===== src/rtl/pong_game_engine.sv =====
// Pong game engine for a COLS x ROWS field: serve timing, ball kinematics,
// paddle collision, scoring and match-end detection, advanced by a tick strobe.
module pong_game_engine #(
    parameter int COLS        = 16,
    parameter int ROWS        = 16,
    parameter int XW          = 4,
    parameter int YW          = 4,
    parameter int SW          = 4,
    parameter int WIN_SCORE   = 9,
    parameter int SERVE_TICKS = 500,
    parameter int BALL_DIV    = 20
) (
    input  logic            clk,
    input  logic            reset,
    input  logic            tick,
    input  logic            start,
    input  logic [4:0]      entropy,
    input  logic [ROWS-1:0] lpaddle,
    input  logic [ROWS-1:0] rpaddle,
    output logic [XW-1:0]   ball_x,
    output logic [YW-1:0]   ball_y,
    output logic [SW-1:0]   score_p1,
    output logic [SW-1:0]   score_p2,
    output logic            point_p1,
    output logic            point_p2,
    output logic            game_over,
    output logic            winner,
    output logic [2:0]      state_o
);

    typedef enum logic [2:0] {
        IDLE     = 3'd0,
        SERVE    = 3'd1,
        PLAY     = 3'd2,
        POINT    = 3'd3,
        GAMEOVER = 3'd4
    } state_t;

    // Vertical direction: 00 = still, 01 = down (+1), 11 = up (-1)
    localparam logic [1:0] DY_ZERO = 2'b00;
    localparam logic [1:0] DY_POS  = 2'b01;
    localparam logic [1:0] DY_NEG  = 2'b11;

    localparam int SCW = (SERVE_TICKS > 1) ? $clog2(SERVE_TICKS) : 1;
    localparam int BDW = (BALL_DIV > 1) ? $clog2(BALL_DIV) : 1;

    localparam logic [XW-1:0]  X_CTR      = XW'(COLS / 2);
    localparam logic [YW-1:0]  Y_CTR      = YW'(ROWS / 2);
    localparam logic [XW-1:0]  X_LHIT     = XW'(1);
    localparam logic [XW-1:0]  X_LBACK    = XW'(2);
    localparam logic [XW-1:0]  X_RHIT     = XW'(COLS - 2);
    localparam logic [XW-1:0]  X_RBACK    = XW'(COLS - 3);
    localparam logic [XW-1:0]  X_RGOAL    = XW'(COLS - 1);
    localparam logic [YW-1:0]  Y_MAX      = YW'(ROWS - 1);
    localparam logic [SW-1:0]  WIN        = SW'(WIN_SCORE);
    localparam logic [SCW-1:0] SERVE_LAST = SCW'(SERVE_TICKS - 1);
    localparam logic [BDW-1:0] STEP_LAST  = BDW'(BALL_DIV - 1);

    state_t         state_q, state_d;
    logic [XW-1:0]  x_q, x_d;
    logic [YW-1:0]  y_q, y_d;
    logic           dx_q, dx_d;   // 1 = moving right
    logic [1:0]     dy_q, dy_d;
    logic [SW-1:0]  s1_q, s1_d;
    logic [SW-1:0]  s2_q, s2_d;
    logic           p1_q, p1_d;
    logic           p2_q, p2_d;
    logic           go_q, go_d;
    logic           win_q, win_d;
    logic [SCW-1:0] serve_cnt_q, serve_cnt_d;
    logic [BDW-1:0] step_cnt_q, step_cnt_d;

    logic [YW-1:0]  ny;
    logic [1:0]     ndy;
    logic [SW-1:0]  new_score;
    logic           unused_entropy;

    assign unused_entropy = ^entropy[4:3];

    function automatic logic [1:0] dy_from(input logic [1:0] e);
        case (e)
            2'd0:    dy_from = DY_NEG;
            2'd2:    dy_from = DY_POS;
            default: dy_from = DY_ZERO;
        endcase
    endfunction

    always_comb begin
        state_d     = state_q;
        x_d         = x_q;
        y_d         = y_q;
        dx_d        = dx_q;
        dy_d        = dy_q;
        s1_d        = s1_q;
        s2_d        = s2_q;
        p1_d        = 1'b0;
        p2_d        = 1'b0;
        go_d        = go_q;
        win_d       = win_q;
        serve_cnt_d = serve_cnt_q;
        step_cnt_d  = step_cnt_q;
        ny          = y_q;
        ndy         = dy_q;
        new_score   = p1_q ? s1_q + SW'(1) : s2_q + SW'(1);

        case (state_q)
            IDLE: begin
                x_d = X_CTR;
                y_d = Y_CTR;
                if (start) begin
                    state_d     = SERVE;
                    serve_cnt_d = '0;
                    dx_d        = entropy[0];
                end
            end

            SERVE: begin
                if (tick) begin
                    if (serve_cnt_q == SERVE_LAST) begin
                        state_d    = PLAY;
                        step_cnt_d = '0;
                        dy_d       = dy_from(entropy[2:1]);
                    end else begin
                        serve_cnt_d = serve_cnt_q + SCW'(1);
                    end
                end
            end

            PLAY: begin
                if (tick) begin
                    if (step_cnt_q == STEP_LAST) begin
                        step_cnt_d = '0;
                        // Wall bounce reflects within the same step
                        if (dy_q == DY_POS) begin
                            if (y_q == Y_MAX) begin
                                ny  = y_q - YW'(1);
                                ndy = DY_NEG;
                            end else begin
                                ny = y_q + YW'(1);
                            end
                        end else if (dy_q == DY_NEG) begin
                            if (y_q == '0) begin
                                ny  = y_q + YW'(1);
                                ndy = DY_POS;
                            end else begin
                                ny = y_q - YW'(1);
                            end
                        end
                        y_d  = ny;
                        dy_d = ndy;

                        if (!dx_q && x_q == X_LHIT) begin
                            if (lpaddle[ny]) begin
                                dx_d = 1'b1;
                                x_d  = X_LBACK;
                                dy_d = dy_from(entropy[2:1]);
                            end else begin
                                x_d     = '0;
                                p2_d    = 1'b1;
                                state_d = POINT;
                            end
                        end else if (dx_q && x_q == X_RHIT) begin
                            if (rpaddle[ny]) begin
                                dx_d = 1'b0;
                                x_d  = X_RBACK;
                                dy_d = dy_from(entropy[2:1]);
                            end else begin
                                x_d     = X_RGOAL;
                                p1_d    = 1'b1;
                                state_d = POINT;
                            end
                        end else begin
                            x_d = dx_q ? x_q + XW'(1) : x_q - XW'(1);
                        end
                    end else begin
                        step_cnt_d = step_cnt_q + BDW'(1);
                    end
                end
            end

            POINT: begin
                if (p1_q) s1_d = new_score;
                else      s2_d = new_score;
                if (new_score == WIN) begin
                    state_d = GAMEOVER;
                    go_d    = 1'b1;
                    win_d   = ~p1_q;
                end else begin
                    // Next serve heads toward the player who just conceded
                    state_d     = SERVE;
                    serve_cnt_d = '0;
                    x_d         = X_CTR;
                    y_d         = Y_CTR;
                    dx_d        = p1_q;
                end
            end

            GAMEOVER: begin
                if (start) begin
                    state_d     = SERVE;
                    serve_cnt_d = '0;
                    dx_d        = entropy[0];
                    s1_d        = '0;
                    s2_d        = '0;
                    go_d        = 1'b0;
                    x_d         = X_CTR;
                    y_d         = Y_CTR;
                end
            end

            default: state_d = IDLE;
        endcase
    end

    always_ff @(posedge clk) begin
        if (reset) begin
            state_q     <= IDLE;
            x_q         <= X_CTR;
            y_q         <= Y_CTR;
            dx_q        <= 1'b1;
            dy_q        <= DY_ZERO;
            s1_q        <= '0;
            s2_q        <= '0;
            p1_q        <= 1'b0;
            p2_q        <= 1'b0;
            go_q        <= 1'b0;
            win_q       <= 1'b0;
            serve_cnt_q <= '0;
            step_cnt_q  <= '0;
        end else begin
            state_q     <= state_d;
            x_q         <= x_d;
            y_q         <= y_d;
            dx_q        <= dx_d;
            dy_q        <= dy_d;
            s1_q        <= s1_d;
            s2_q        <= s2_d;
            p1_q        <= p1_d;
            p2_q        <= p2_d;
            go_q        <= go_d;
            win_q       <= win_d;
            serve_cnt_q <= serve_cnt_d;
            step_cnt_q  <= step_cnt_d;
        end
    end

    assign ball_x    = x_q;
    assign ball_y    = y_q;
    assign score_p1  = s1_q;
    assign score_p2  = s2_q;
    assign point_p1  = p1_q;
    assign point_p2  = p2_q;
    assign game_over = go_q;
    assign winner    = win_q;
    assign state_o   = state_q;

endmodule


===== config.mk =====
export PLATFORM = ihp-sg13g2
export DESIGN_NAME = pong_game_engine
export DESIGN_NICKNAME = d
export VERILOG_FILES = /design/src/rtl/pong_game_engine.sv
export SDC_FILE = /design/constraint.sdc
export NUM_CORES = 1
export LEC_CHECK = 0
export BUFFER_PORTS_ARGS = -buffer_cell sg13g2_buf_2
export CAP_MARGIN = 40
export CORE_MARGIN = 25
export CORE_UTILIZATION = 35
export CTS_CLUSTER_DIAMETER = 40
export DETAILED_ROUTE_END_ITERATION = 10
export GPL_TIMING_DRIVEN = 0
export PLACE_DENSITY = 0.58
export SYNTH_ARGS = -nofsm -noshare
export SYNTH_HDL_FRONTEND = slang
export SYNTH_SLANG_ARGS = --single-unit

===== constraint.sdc =====
create_clock -name clk -period 2.3 [get_ports clk]
set_clock_uncertainty 0.1 [all_clocks]
set_input_delay 0.69 -clock clk [delete_from_list [all_inputs] [get_ports clk]]
set_output_delay 0.69 -clock clk [all_outputs]
set_load 0.02 [all_outputs]

==> results.py, run 1 <==
metrics = {
    "cells_and_area": {
        "fill_cells": 987,
        "nets": 587,
        "areaGrowthSynthToFinish_pct": 21.7,
        "antenna_cells": 0,
        "drive_above_1_share_pct": 16.5,
    },
    "die": {
        "pin_count": 64,
        "die-area_um2": 30800,
        "rows": 32,
        "start_util_pct": 36.5,
        "die_w_um": 175,
        "tapCellCount": 0,
        "coreArea_um2": 15100,
        "die_h_um": 175,
    },
    "routing": {
        "antenna_left": 0,
        "metal3_length_mm": 5.52,
        "drtIter0Drc": 206,
        "first_pass_iters": 4,
        "route.metal4.wl_um": 246,
        "drt-metal2-wl_mm": 6.81,
        "wire_per_inst_um": 23.1,
        "routed_via_density": 5.78,
        "drcViolationCount": 0,
        "num_vias": 3143,
        "finalWirelength_mm": 12.6,
    },
    "power_and_ir_drop": {
        "ir_drop_mv": 3.49,
        "p_leak_nw": 540,
        "p_comb_share_pct": 8.2,
        "finalPower_w": 0.00135,
        "seqPwrFrac_pct": 69.8,
        "power_density_nw_per_um2": 201,
        "clock_power_share_pct": 22.1,
        "sw_frac_of_total_pct": 15.9,
        "p_sw_w": 0.000215,
        "p_int_w": 0.00114,
    },
    "timing": {
        "period_minus_slack_ps": 2120,
        "relSlewSlack_pct": 81.5,
        "fanout_violations": 0,
        "finalMaxSlewViolations": 0,
        "hold_violations": 0,
        "fin_ws_ps": 182,
        "tns_ps": 0,
        "worst_pin_slew_ps": 465,
        "fmax_mhz": 472,
        "setup_viol": 0,
        "holdWs_ps": 212,
        "timing.final.crit_share_pct": 92.1,
    },
    "setup_path": {
        "critPathKind": "reg2reg",
        "ff2ff_path_depth": 14,
        "r2r_start": "ball_y[0]",
        "endpoint": "dy_q[1]",
        "rrSetupSlack_ps": 180,
        "endpoint_kind": "flop",
        "required_ps": 2280,
        "crit_fanout": 8,
        "r2r_end": "dy_q[1]",
        "startpoint": "ball_y[0]",
        "crit_path_start_kind": "flop",
        "crit_arrival_ps": 2100,
    },
    "clock_network": {
        "clk_pin_slew_worst_paths_ps": 40,
        "cts_tree": "built",
        "cts_buffer_depth": 2,
        "hold_buffers": 0,
        "cts_root_buf": "buf_4",
        "cts.sink_count": 40,
        "cts_buffers": 9,
        "clock_latency_ps": 220,
        "h-tree-depth": 3,
    },
    "synth": {
        "synth_commonest_cells": "52 x a21oi_1, 42 x nor2_1, 40 x dfrbpq_1",
        "syn_inst": 407,
        "synthFlopType": "dfrbpq_1",
        "yosysTopAreaCellShare_pct": 35.6,
        "yosysTopAreaCell": "dfrbpq_1",
        "yosysMostFrequentCell": "a21oi_1",
        "synth_area_leaders": "dfrbpq_1 36%, a21oi_1 8.6%, nor2_1 5.5%",
        "syn_area_um2": 5510,
        "yosys_warnings": 1,
        "ys_ff_latch": 40,
        "ys_types": 32,
        "avgSynthCellArea_um2": 13.5,
        "ys_seq_area_share_pct": 35.6,
    },
    "global_route": {
        "grt_max_degree": 9,
        "grt_pass1_vias": 3197,
        "antenna_found_initial": 0,
        "grt_pass1_wl_mm": 20.1,
        "grt_overflow": 0,
        "grt_util_all_layers_pct": 5.60,
    },
    "run_status": {
        "status": "complete, no violations",
    },
    "placement": {
        "dpl.hpwl_mm": 10.4,
        "dpl_worst_slack_ps": 36.9,
        "globalplace.congestion": 0.494,
        "port_buffers": 60,
    },
    "worst_hold_path": {
        "hold_class": "reg2reg",
    },
    "flow_run": {
        "maxCapViolations": 0,
    },
}
layout make-up:
| type | instances | area, µm² | area share (%) |
|---|---|---|---|
| flip-flops and latches | 40 | 1960 | 29.2 |
| inverters | 14 | 76.2 | 1.14 |
| tie cells | 40 | 290 | 4.33 |
| clock buffers | 9 | 131 | 1.95 |
| plain buffers | 30 | 305 | 4.55 |
| multi-input cells | 322 | 3170 | 47.2 |
| repair buffers | 89 | 778 | 11.6 |
power by group through the flow:
stage                     clock [W]  sequential [W]  combinational (W)
after floorplan                   0        0.000955          0.0000654
after global placement            0        0.000954           0.000105
after detailed placement          0        0.000954           0.000110
after CTS                  0.000314        0.000942           0.000110
after global routing       0.000339        0.000941           0.000124
final                      0.000298        0.000942           0.000110
critical path, cell delays in order, from the launching register on:
cell and delay (ps):
dfrbpq_1 200, buf_8 80, buf_2 110, xnor2_1 150, buf_8 110, buf_1 80
buf_8 80, buf_1 140, nor2b_1 80, a21oi_1 40, mux2_1 150, a221oi_1 220
a221oi_1 120, or4_1 200, o21ai_1 120
registers in the layout, summed over array words and instances, names as in the netlist:
signal       count
ball_x           4
ball_y           4
dx_q             1
dy_q             2
game_over        1
point_p1         1
point_p2         1
score_p1         4
score_p2         4
serve_cnt_q      9
state_o          3
step_cnt_q       5
winner           1
stage by stage:
step / instance area [µm²] / std cells / utilization (%)
global placement: 6340 / 506 / 42.0
finish: 6710 / 544 / 44.4
detailed placement: 6500 / 528 / 43.0
global route: 6710 / 544 / 44.4
CTS: 6630 / 537 / 43.9
floorplan: 5790 / 446 / -
cell families after synthesis:
kind of cell,synth area share (%)
mux,3.95
buf+inv,6.92
simple gates,31.3
flops,35.6
compound gates,17.4
other cells,0.132
xor+xnor,4.74
timing repair:
item,in CTS,in global routing
setup buffers,0,7
setup endpoints to repair,0,4
gates resized for setup,0,3
how the worst min path moves through the flow:
| stage | start | slack (ps) | depth (start not counted) | end |
|---|---|---|---|---|
| final | winner | 210 | 2 | winner |
| after global routing | serve_cnt_q[6] | 250 | 2 | serve_cnt_q[6] |
| after CTS | game_over | 220 | 2 | game_over |
| after detailed placement | game_over | 210 | 2 | game_over |
| after global placement | game_over | 200 | 2 | game_over |
| after floorplan | step_cnt_q[4] | 200 | 2 | step_cnt_q[4] |
cell usage in the layout, fill, tap and decap left out, types with 6 or more instances in the layout:
| cell | Yosys | final |
|---|---|---|
| nor4_1 | 7 | 7 |
| a22oi_1 | 16 | 16 |
| tiehi | 1 | 40 |
| nor3_1 | 13 | 13 |
| dfrbpq_1 | 40 | 40 |
| xnor2_1 | 12 | 12 |
| a21oi_1 | 52 | 52 |
| mux2_1 | 12 | 12 |
| nor2b_1 | 28 | 28 |
| nand4_1 | 7 | 7 |
| o21ai_1 | 21 | 21 |
| xor2_1 | 6 | 6 |
| and2_1 | 9 | 9 |
| nor2_1 | 42 | 41 |
| buf_1 | 17 | 41 |
| nand2b_1 | 10 | 10 |
| nand3_1 | 17 | 17 |
| buf_2 | 8 | 72 |
| nand2_1 | 38 | 38 |
| inv_1 | 14 | 14 |
| buf_4 | 1 | 10 |
metal layers:
metal	global-route usage [%]	part of all wire (%)	up-vias
Metal1	-	-	1678
Metal2	14.0	54	1405
Metal3	8.88	44	60
Metal4	0.0722	2.0	0
Metal5	0	0	-
Note: power is estimated with default switching activity, not from simulation.
==> run 2, diff against run 1 <==
--- a/config.mk
+++ b/config.mk
@@ -5,14 +5,16 @@
 export SDC_FILE = /design/constraint.sdc
 export NUM_CORES = 1
 export LEC_CHECK = 0
-export BUFFER_PORTS_ARGS = -buffer_cell sg13g2_buf_2
+export ABC_AREA = 1
+export BUFFER_PORTS_ARGS = -buffer_cell sg13g2_buf_4
 export CAP_MARGIN = 40
 export CORE_MARGIN = 25
 export CORE_UTILIZATION = 35
 export CTS_CLUSTER_DIAMETER = 40
+export CTS_CLUSTER_SIZE = 8
 export DETAILED_ROUTE_END_ITERATION = 10
 export GPL_TIMING_DRIVEN = 0
-export PLACE_DENSITY = 0.58
+export PLACE_DENSITY = 0.59
 export SYNTH_ARGS = -nofsm -noshare
 export SYNTH_HDL_FRONTEND = slang
 export SYNTH_SLANG_ARGS = --single-unit
==> run 2 against run 1 <==
  * Count of clock-buffer cells in the layout unchanged
  * Critical path type unchanged
  * Wire length decreased by 11%
  * Combinational power increased to 6.2 times the previous value
  * Register-to-register slack improved by 40 ps
  * Maximum frequency increased by 1.7%
  * Critical path depth increased by 3
  * Design area decreased by 4.9%
  * Highest routed layer unchanged
  * Core utilization increased by 1.3 points
  * Worst setup slack improved by 35 ps
  * Non-clock buffer count decreased by 42
  * Global-route usage decreased by 0.17 points
==> results.py, run 2 <==
metrics = {
    "global_route": {
        "grt_overflow": 0,
        "grt_max_degree": 9,
        "grt_pass1_wl_mm": 18.0,
        "grt_util_all_layers_pct": 5.43,
        "grt_pass1_vias": 2913,
        "antenna_found_initial": 0,
    },
    "setup_path": {
        "ff2ff_path_depth": 17,
        "crit_buf_inv": 3,
        "r2r_end": "dy_q[1]",
        "endpoint_kind": "flop",
        "startpoint": "ball_y[1]",
        "crit_arrival_ps": 2090,
        "r2r_start": "ball_y[1]",
        "critPathKind": "reg2reg",
        "crit_chain": "nand3_1 > nor3_2 > nor2_2 > nand2_2 > buf_2 > buf_8 > buf_2 > nand2b_1 > nand3_1 > nand3_1 > nand3_1 > nand2_2 > nand2_2 > nand2_1 > nand2b_1 > nand3_1 > a21oi_1",
        "crit_top_cell": "nand3_1",
        "endpoint": "dy_q[1]",
        "rrSetupSlack_ps": 220,
        "cp_slowest_cell": "dfrbpq_1",
        "required_ps": 2300,
        "cpPeakStageDelay_ps": 280,
        "crit_path_start_kind": "flop",
        "crit_fanout": 8,
        "cpLargestDelayFamily": "simple AND/OR/NAND/NOR gates",
        "worst-path-stages": 17,
    },
    "timing": {
        "tns_ps": 0,
        "fin_ws_ps": 217,
        "fanout_violations": 0,
        "setup_viol": 0,
        "relSlewSlack_pct": 85.6,
        "timing.final.crit_share_pct": 90.6,
        "hold_violations": 0,
        "period_minus_slack_ps": 2080,
        "holdWs_ps": 188,
        "worst_pin_slew_ps": 361,
        "rsz0062_at_grt": "no",
        "fmax_mhz": 480,
        "finalMaxSlewViolations": 0,
    },
    "cells_and_area": {
        "utilization_pct": 45.7,
        "antenna_cells": 0,
        "areaGrowthSynthToFinish_pct": 27.3,
        "final_cell_mix": "70 x buf_4, 57 x nor2_1, 52 x inv_1, 47 x nand3_1",
        "final_common_cell": "buf_4",
        "drive_above_1_share_pct": 18.3,
        "reg_top3": "serve_cnt_q: 9 flops, step_cnt_q: 5 flops",
        "largest_register": "serve_cnt_q",
        "largest_register_ffs": 9,
        "nets": 558,
    },
    "synth": {
        "avgSynthCellArea_um2": 12.6,
        "synth_commonest_cells": "57 x nor2_1, 52 x inv_1, 47 x nand3_1",
        "yosysTopAreaCell": "dfrbpq_1",
        "synthFlopType": "dfrbpq_1",
        "ys_types": 28,
        "ys_seq_area_share_pct": 39.1,
        "yosysTopAreaCellShare_pct": 39.1,
        "yosysMostFrequentCell": "nor2_1",
        "synth_area_leaders": "dfrbpq_1 39%, nand3_1 8.5%, nor2_1 8.3%",
        "syn_area_um2": 5010,
        "syn_inst": 397,
        "ys_ff_latch": 40,
        "yosys_warnings": 1,
    },
    "clock_network": {
        "cts_root_buf": "buf_4",
        "ctsResizeCount": 0,
        "hold_buffers": 0,
        "postCtsSetupRepairBufs": 0,
        "h-tree-depth": 3,
        "cts_tree": "built",
        "clk_pin_slew_worst_paths_ps": 40,
        "clock_latency_ps": 230,
        "cts_buffers": 9,
        "cts_buffer_depth": 2,
        "cts.sink_count": 40,
    },
    "power_and_ir_drop": {
        "ir_drop_mv": 5.80,
        "finalPower_w": 0.00206,
        "p_leak_nw": 496,
        "power_density_nw_per_um2": 323,
    },
    "routing": {
        "finalWirelength_mm": 11.2,
        "drtIter0Drc": 129,
        "wire_per_inst_um": 21.8,
        "drcViolationCount": 0,
        "first_pass_iters": 4,
        "num_vias": 2818,
        "routed_via_density": 5.47,
        "antenna_left": 0,
    },
    "placement": {
        "globalplace.congestion": 0.505,
        "dpl.hpwl_mm": 9.20,
        "dpl_worst_slack_ps": 99.8,
        "port_buffers": 61,
    },
    "run_status": {
        "status": "complete, no violations",
    },
    "die": {
        "rows": 31,
        "tapCellCount": 0,
        "start_util_pct": 35.9,
        "coreArea_um2": 13900,
        "die_h_um": 170,
        "pin_count": 64,
        "die-area_um2": 28800,
        "die_w_um": 170,
    },
    "worst_hold_path": {
        "hold_class": "reg2reg",
    },
    "flow_run": {
        "maxCapViolations": 0,
    },
}
-- run 2: cell type report --
| class | count | area [µm²] |
|---|---|---|
| multi-input combinational | 293 | 2640 |
| fill | 898 | 7570 |
| timing repair buffer | 70 | 954 |
| clock buffer | 9 | 131 |
| sequential | 40 | 1960 |
| tie | 40 | 290 |
| inverter | 56 | 316 |
| buffer | 7 | 85.3 |
-- run 2: per-stage QoR --
stage	instance area, µm²	std cells
after CTS	6370	515
after global routing	6380	515
final	6380	515
after floorplan	5290	436
after detailed placement	6240	506
after global placement	6180	497
-- run 2: per-layer routing --
metal	vias up	routed length, µm	share of wire, %	track usage, %
Metal1	1543	-	-	-
Metal2	1232	6260	56	13.8
Metal3	43	4750	42	8.47
Metal4	0	206	1.8	0.0314
Metal5	-	0	0	0
-- run 2: worst min-delay path: stages (launching register included) --
cell	delay, ps
dfrbpq_1	180
a21oi_1	40
nor3_1	30
-- run 2: power by group --
group | internal [W] | total, W | switching [W]
clock network | 0.000143 | 0.000304 | 0.000161
registers | 0.00103 | 0.00107 | 0.0000443
logic | 0.000268 | 0.000681 | 0.000413
total | 0.00144 | 0.00206 | 0.000618
-- run 2: cells by family after synthesis --
family	after synthesis	synth area share, %
AND/OR/NAND/NOR	229	40.3
buffers and inverters	63	8.00
AO/OA/AOI/OAI	60	11.3
flip-flops	40	39.1
XOR/XNOR	4	1.16
other	1	0.145
-- run 2: how the worst min path moves through the flow --
stage	startpoint	endpoint	slack (ps)	cells after the start
after floorplan	serve_cnt_q[8]	serve_cnt_q[8]	160	2
after global placement	serve_cnt_q[8]	serve_cnt_q[8]	180	2
after detailed placement	serve_cnt_q[8]	serve_cnt_q[8]	180	2
after CTS	serve_cnt_q[8]	serve_cnt_q[8]	190	2
after global routing	serve_cnt_q[8]	serve_cnt_q[8]	200	2
final	serve_cnt_q[8]	serve_cnt_q[8]	190	2
